$ cat config.mk
export PLATFORM = asap7
export DESIGN_NAME = gpio_input_capture
export DESIGN_NICKNAME = d
export VERILOG_FILES = /design/src/rtl/gpio_input_capture.sv
export SDC_FILE = /design/constraint.sdc
export NUM_CORES = 1
export LEC_CHECK = 0
export BUFFER_PORTS_ARGS = -buffer_cell BUFx2_ASAP7_75t_R
export CORE_MARGIN = 1.2
export CORE_UTILIZATION = 34
export CORNER = BC
export DETAILED_ROUTE_END_ITERATION = 8
export GPL_ROUTABILITY_DRIVEN = 0
export PLACE_DENSITY = 0.59
export SLEW_MARGIN = 20
export SYNTH_ARGS = -nofsm -noshare
export SYNTH_HDL_FRONTEND = slang
export SYNTH_SLANG_ARGS = --single-unit
$ cat constraint.sdc
# times in ps, capacitances in fF
create_clock -name CLK -period 380 [get_ports CLK]
set_input_delay 38 -clock CLK [delete_from_list [all_inputs] [get_ports CLK]]
set_output_delay 38 -clock CLK [all_outputs]
set_load 2 [all_outputs]
$ cat src/rtl/gpio_input_capture.sv
// Board switch/pushbutton capture: synchronizes and debounces SW and KEY, then exposes
// their state, sticky change events, an interrupt mask and a press counter as four registers.
module gpio_input_capture #(
  parameter int unsigned DEBOUNCE_CYCLES = 500000,
  parameter int unsigned SYNC_STAGES     = 2
) (
  input  logic        CLK,
  input  logic        RST,
  input  logic [17:0] SW,
  input  logic [3:0]  KEY,
  input  logic [10:0] address,
  input  logic        MemGPIOWrite,
  input  logic [31:0] write_data,
  output logic [31:0] read_data_GPIO,
  output logic        irq
);

  localparam int unsigned N_IN    = 22;
  localparam logic [19:0] DB_LAST = 20'(DEBOUNCE_CYCLES - 1);
  // KEY is active-low, so its idle (released) level is 1.
  localparam logic [21:0] IN_IDLE = {4'hF, 18'h0};

  localparam logic [1:0] A_DATA  = 2'd0;
  localparam logic [1:0] A_EVENT = 2'd1;
  localparam logic [1:0] A_IRQEN = 2'd2;
  localparam logic [1:0] A_CNT   = 2'd3;

  function automatic logic [2:0] press_count(input logic [3:0] p);
    press_count = 3'(p[0]) + 3'(p[1]) + 3'(p[2]) + 3'(p[3]);
  endfunction

  logic [SYNC_STAGES-1:0][21:0] sync_p0;
  logic [21:0]                  synced_p0;
  logic [19:0]                  db_cnt_p1 [N_IN];
  logic [21:0]                  stable_p1;
  logic [21:0]                  state_p1;
  logic [21:0]                  state_p2;
  logic [21:0]                  ev_set;
  logic [2:0]                   npress;
  logic [21:0]                  event_r;
  logic [21:0]                  irq_en_r;
  logic [15:0]                  count_r;
  logic [31:0]                  rd_mux;
  logic                         ev_wr;
  logic                         en_wr;
  logic                         cnt_wr;
  logic                         unused_bits;

  assign unused_bits = ^{address[10:4], address[1:0], write_data[31:22]};

  // Stage p0: metastability synchronizers
  always_ff @(posedge CLK) begin
    if (RST) begin
      sync_p0 <= {SYNC_STAGES{IN_IDLE}};
    end else begin
      sync_p0[0] <= {KEY, SW};
      for (int s = 1; s < SYNC_STAGES; s++) sync_p0[s] <= sync_p0[s-1];
    end
  end

  assign synced_p0 = sync_p0[SYNC_STAGES-1];

  // Stage p1: per-input debounce, accepts a change after DEBOUNCE_CYCLES of disagreement
  always_ff @(posedge CLK) begin
    if (RST) begin
      stable_p1 <= IN_IDLE;
      for (int i = 0; i < N_IN; i++) db_cnt_p1[i] <= 20'd0;
    end else begin
      for (int i = 0; i < N_IN; i++) begin
        if (synced_p0[i] == stable_p1[i]) begin
          db_cnt_p1[i] <= 20'd0;
        end else if (db_cnt_p1[i] == DB_LAST) begin
          stable_p1[i] <= synced_p0[i];
          db_cnt_p1[i] <= 20'd0;
        end else begin
          db_cnt_p1[i] <= db_cnt_p1[i] + 20'd1;
        end
      end
    end
  end

  assign state_p1 = {~stable_p1[21:18], stable_p1[17:0]};
  // Keys report presses only; switches report both directions.
  assign ev_set   = {state_p1[21:18] & ~state_p2[21:18], state_p1[17:0] ^ state_p2[17:0]};
  assign npress   = press_count(ev_set[21:18]);

  assign ev_wr  = MemGPIOWrite && (address[3:2] == A_EVENT);
  assign en_wr  = MemGPIOWrite && (address[3:2] == A_IRQEN);
  assign cnt_wr = MemGPIOWrite && (address[3:2] == A_CNT);

  always_comb begin
    rd_mux = 32'd0;
    case (address[3:2])
      A_DATA:  rd_mux = {10'd0, state_p1};
      A_EVENT: rd_mux = {10'd0, event_r};
      A_IRQEN: rd_mux = {10'd0, irq_en_r};
      A_CNT:   rd_mux = {16'd0, count_r};
      default: rd_mux = 32'd0;
    endcase
  end

  // Stage p2: edge detect, register file, interrupt and read port
  always_ff @(posedge CLK) begin
    if (RST) begin
      state_p2       <= 22'd0;
      event_r        <= 22'd0;
      irq_en_r       <= 22'd0;
      count_r        <= 16'd0;
      irq            <= 1'b0;
      read_data_GPIO <= 32'd0;
    end else begin
      state_p2 <= state_p1;
      // A new event wins over a simultaneous write-one-to-clear.
      event_r  <= (ev_wr ? (event_r & ~write_data[21:0]) : event_r) | ev_set;
      if (en_wr) irq_en_r <= write_data[21:0];
      count_r  <= cnt_wr ? {13'd0, npress} : (count_r + {13'd0, npress});
      irq            <= |(event_r & irq_en_r);
      read_data_GPIO <= rd_mux;
    end
  end

endmodule

==> results.ini, run 1 <==
[finish]
layout.nets=2943
area_delta_synth_final_pct=7.71
fin_cells=3204
final_util=0.369
drive_gt1_frac=0.260
final_area_um2=409
antenna_cells=0

[synthesis]
syn_area_per_cell_um2=0.138
synthTopCellsByArea=DFFHQNx1 (47%), NAND2x1 (8.3%), AND3x1 (8.2%)
ys_warn_count=2
synth.cell_area_um2=380
yosys.area.top_type=DFFHQNx1
yosysTopAreaCellShare=0.469
synth_cell_types=36
synth_seq_cells=611
synthCells=2752
ys_seq_area_frac=0.469

[power_and_ir_drop]
power_density_nw_per_um2=11000
ir_drop_v=0.00447
power_frac_clock=0.416
sw_frac_of_total=0.219
p_comb_frac=0.034
p_switching_mw=0.982
p_leak_nw=252
share_seq_of_total_power=0.549
p_int_mw=3.50
power.total_mw=4.48

[setup_path]
crit_path_end_kind=flop
r2r_start=stable_p1[21]
cp-start-kind=flop
slowest_delay_ps=61
crit_required_ps=443
critPathKind=flop to flop
rrSetupSlack_ps=41
rr_endpoint=count_r[14]
worst_r2r_path_depth=10
arrival_ps=402
worst-path-buf-inv=1
worst-path-max-fanout=5
cp_top_family=adder cells
path_cells=NAND2x1 > FAx1 > INVx1 > XNOR2x2 > OR2x2 > FAx1 > MAJx2 > AND5x1 > XNOR2x2 > AND2x2
cp.depth=10
crit_slowest_cell=FAx1

[placed_design]
dp_slack_ps=40.3
place_area_um2=386
dp_cells=3034
dpl.hpwl_um=4280
io_buffers=71

[timing]
hold_violations=0
tightest_slew_ps=151
max_freq_mhz=2950
setup_violations=0
rsz0062_at_grt=false
slew_headroom=0.529
finalWorstSetupSlack_ps=41.1
post-route-period-util=0.892
drv_slew=0
skew_ps=8.13
final.min_clock_period_ps=339
fin_hold_ws_ps=5.86
tns_ps=0

[run_status]
outcome=complete, no violations

[clocking]
numCtsBuffers=34
cts_tree=built
clk_pin_slew_ps=14
clock-sinks=611
h-tree-depth=2
root_buffer=BUFx8
cts_resized=0
clk_latency_ps=73
cts_buffer_depth=3

[routing]
totalWireLength_um=6200
vias=22800
avgViaCountPerCell=7.10
highest_layer=M5
m3_length_um=2840
wl_m2_um=2890
m4WireLength_um=301
drc_errors=0
dr.pass1.iters=4
detail-route-antenna-nets=0
wl_per_cell_um=1.94
drt-initial-drc-count=557

[floorplan]
start_util=0.343
io_pins=101
row_count=123
die_h_um=35.8
die_area_um2=1280
die_w_um=35.8
core_area_um2=1110

[grt]
grt-ovfl-total=0
grt_pass1_vias=20700
grt_max_degree=49
grt_use_total=0.0573
grt_pass1_wl_um=10000

[run]
max-cap-violations=0

[worst_hold_path]
hold_path.startpoint=RST
holdPathEnd=synced_p0[9]
hp-class=input pin to flop
hold_depth=3

[state kept, by name (all words and copies together), names as in the netlist]
| register | cells |
|---|---|
| db_cnt_p1 | 440 |
| state_p2 | 22 |
| event_r | 22 |
| irq | 1 |
| count_r | 16 |
| stable_p1 | 22 |
| read_data_GPIO | 22 |
| sync_p0 | 22 |
| synced_p0 | 22 |
| irq_en_r | 22 |
[worst max path at each step]
stage	start	slack [ps]	to
3_5_place_dp	stable_p1[21]	40	count_r[14]
5_1_grt	stable_p1[21]	31	count_r[14]
6_report	stable_p1[21]	41	count_r[14]
2_1_floorplan	stable_p1[19]	58	count_r[14]
4_1_cts	stable_p1[21]	40	count_r[14]
3_3_place_gp	stable_p1[21]	43	count_r[14]
[Yosys cell counts (all sizes together)]
cell,n
DFFHQN,611
NAND2,362
AND3,356
OR3,193
INV,159
AND2,142
OR4,135
BUF,119
OR2,110
XOR2,81
OA211,78
OAI21,73
NOR2,56
XNOR2,56
AO21,42
AND4,38
OR5,33
AOI21,27
OA21,23
NOR3,19
AND5,16
OAI22,14
MAJ,3
FA,2
AO31,1
AO32,1
NAND3,1
TIELO,1
[timing repair]
| action | in CTS | in global routing |
|---|---|---|
| hold endpoints to repair | 69 | 3 |
| setup buffers | 0 | 0 |
| hold buffers | 108 | 3 |
| setup endpoints to repair | 0 | 0 |
[worst min-delay path, cell delays in order]
cell	delay [ps]
BUFx2	11
BUFx3	25
NOR2x1	12
[placed cells by master, fill, tap and decap left out, types with 13 or more instances in the layout]
master	count
AND2x2	140
AND3x1	355
AND4x1	38
AND5x1	16
AO21x1	42
AOI21x1	27
BUFx16f	30
BUFx2	182
BUFx3	13
DFFHQNx1	611
INVx1	158
NAND2x1	362
NOR2x1	56
NOR3x1	19
OA211x2	78
OA21x2	23
OAI21x1	73
OAI22x1	14
OR2x2	107
OR3x1	191
OR4x1	134
OR5x1	32
XNOR2x2	56
XOR2x2	81
[per-layer routing]
metal	global-route usage	up-vias
M1	-	9645
M2	0.148	12400
M3	0.109	568
M4	0.0107	112
M5	0.0125	0
M6	0	0
M7	0	-
[cell families after synthesis]
group,after synthesis,share of synthesized area
AND/OR/NAND/NOR,1461,0.352
XOR/XNOR,137,0.0579
flip-flops,611,0.469
adder cells (fa/ha/maj),5,0.00211
buffers and inverters,278,0.0419
other,1,0.000115
AO/OA/AOI/OAI,259,0.0769
[power groups by stage]
stage          Combinational (mW)  Sequential (mW)  Clock (mW)
3_5_place_dp                0.130             2.54           0
2_1_floorplan               0.105             2.54           0
5_1_grt                     0.163             2.45        1.97
3_3_place_gp                0.130             2.54           0
6_report                    0.155             2.46        1.87
4_1_cts                     0.155             2.46        1.90
[area by class of cell]
class	count	area [um^2]
well taps	308	8.98
fillers	5065	698
clock buffers	44	12.8
tie cells	10	0.437
repair buffers	195	14.5
inverters	159	6.97
multi-input cells	1862	185
flip-flops and latches	611	178
clock inverters	15	1.50
No activity file was read; power rests on OpenSTA's default activity.
==> inputs of run 2 (changes only) <==
--- a/config.mk
+++ b/config.mk
@@ -7,11 +7,12 @@
 export LEC_CHECK = 0
 export BUFFER_PORTS_ARGS = -buffer_cell BUFx2_ASAP7_75t_R
 export CORE_MARGIN = 1.2
-export CORE_UTILIZATION = 34
+export CORE_UTILIZATION = 45
 export CORNER = BC
 export DETAILED_ROUTE_END_ITERATION = 8
 export GPL_ROUTABILITY_DRIVEN = 0
-export PLACE_DENSITY = 0.59
+export PLACE_DENSITY = 0.71
+export REMOVE_ABC_BUFFERS = 1
 export SLEW_MARGIN = 20
 export SYNTH_ARGS = -nofsm -noshare
 export SYNTH_HDL_FRONTEND = slang
==> run 2 against run 1 <==
Against the previous run: global-route usage increased by 1.5 points; core utilization rose by 12 points; via count increased by 3.1%; worst hold slack got worse by 1.4 ps; combinational power is 3% higher; clock-buffer cell count unchanged; wire length decreased by 0.31%; flip-flop and latch count unchanged; first-iteration DRC count increased by 8.6%; non-clock buffer count is 41 higher; maximum frequency is 0.40% lower; critical path depth unchanged.
==> results.ini, run 2 (synthesis results as in run 1) <==
[finish]
regMostFlops=db_cnt_p1
area_delta_synth_final_pct=8.03
final_cell_mix=DFFHQNx1 (611), NAND2x1 (362), AND3x1 (355), BUFx2 (228), OR3x1 (191)
drive_gt1_frac=0.270
layout.nets=2980
largest_register_ffs=440
antenna_cells=0
final_common_cell=DFFHQNx1

[clocking]
clock-sinks=611
cts_setup_buffers=0
numCtsBuffers=30
cts_resized=0
cts_buffer_depth=3
cts_tree=built
h-tree-depth=1
root_buffer=BUFx8
clk_latency_ps=81
holdBufCountCts=153
clk_pin_slew_ps=16

[setup_path]
worst-path-max-fanout=5
cp-start-kind=flop
arrival_ps=407
crit_path_end_kind=flop
critPathKind=flop to flop
crit_required_ps=447

[floorplan]
die_area_um2=989
core_area_um2=838
io_pins=101
start_util=0.453
row_count=107
die_h_um=31.4
die_w_um=31.4

[run]
max-cap-violations=0

[routing]
avgViaCountPerCell=7.32
drc_errors=0
detail-route-antenna-nets=0
dr.pass1.iters=4
vias=23400
totalWireLength_um=6180
drt-initial-drc-count=605
wl_per_cell_um=1.93

[timing]
fin_hold_ws_ps=4.47
tightest_slew_ps=139
tns_ps=0
slew_headroom=0.566
rsz0062_at_grt=false
drv_slew=0
post-route-period-util=0.896
hold_violations=0
finalWorstSetupSlack_ps=39.7
max_freq_mhz=2940
skew_ps=11.4
setup_violations=0
final.min_clock_period_ps=340

[placed_design]
dp_slack_ps=41.1
io_buffers=71
dpl.hpwl_um=4340

[power_and_ir_drop]
ir_drop_v=0.00533
power_density_nw_per_um2=10800
p_leak_nw=254

[grt]
grt_max_degree=31
grt_pass1_wl_um=10100
grt_use_total=0.0727
grt_pass1_vias=22000
grt-ovfl-total=0

[worst_hold_path]
hp-class=input pin to flop

[run_status]
outcome=complete, no violations

-- run 2: cell count changes in the layout (fill, tap and decap cells not counted), sizes merged --
cell / delta
BUF: +41
INV: -3
-- run 2: critical path, cell delays in order (launching register included) --
cell,delay [ps]
DFFHQNx1,53
NAND2x1,18
FAx1,61
INVx1,21
XNOR2x2,32
OR2x2,19
FAx1,24
MAJx2,31
AND5x1,32
XNOR2x2,22
AND2x2,14
-- run 2: per-stage QoR --
| stage | total power [mW] | cell area (um^2) | util | std cells |
|---|---|---|---|---|
| final | 4.42 | 410 | 0.489 | 3202 |
| after global routing | 4.51 | 410 | 0.489 | 3202 |
| after CTS | 4.45 | 410 | 0.489 | 3200 |
| after detailed placement | 2.67 | 385 | 0.460 | 2991 |
| after global placement | 2.67 | 385 | 0.460 | 2991 |
| after floorplan | 2.62 | 371 | - | 2642 |
-- run 2: final cells by class --
type,instances,area (um^2)
inverters,159,6.97
repair buffers,236,17.6
fillers,3917,428
well taps,268,7.81
clock buffers,44,12.2
tie cells,10,0.437
flip-flops and latches,611,178
clock inverters,12,1.36
multi-input cells,1862,185
-- run 2: path summary, 6_finish.rpt --
check,startpoint,endpoint,slack (ps),depth (start not counted)
max,stable_p1[21],count_r[14],40,10
min,write_data[2],event_r[2],4,5
max reg2reg,stable_p1[21],count_r[14],40,10
min reg2reg,sync_p0[20],synced_p0[20],26,1
-- run 2: power by group --
part	internal, mW	total [mW]	switching [mW]
combinational	0.0789	0.159	0.0804
sequential	2.44	2.45	0.0173
clock	0.940	1.80	0.865
-- run 2: metal layers --
layer	wire length [um]	track usage	share of wire
M2	2570	0.175	0.42
M3	3050	0.150	0.49
M4	391	0.0127	0.063
M5	170	0.0139	0.027
M6	0	0	0
M7	0	0	0
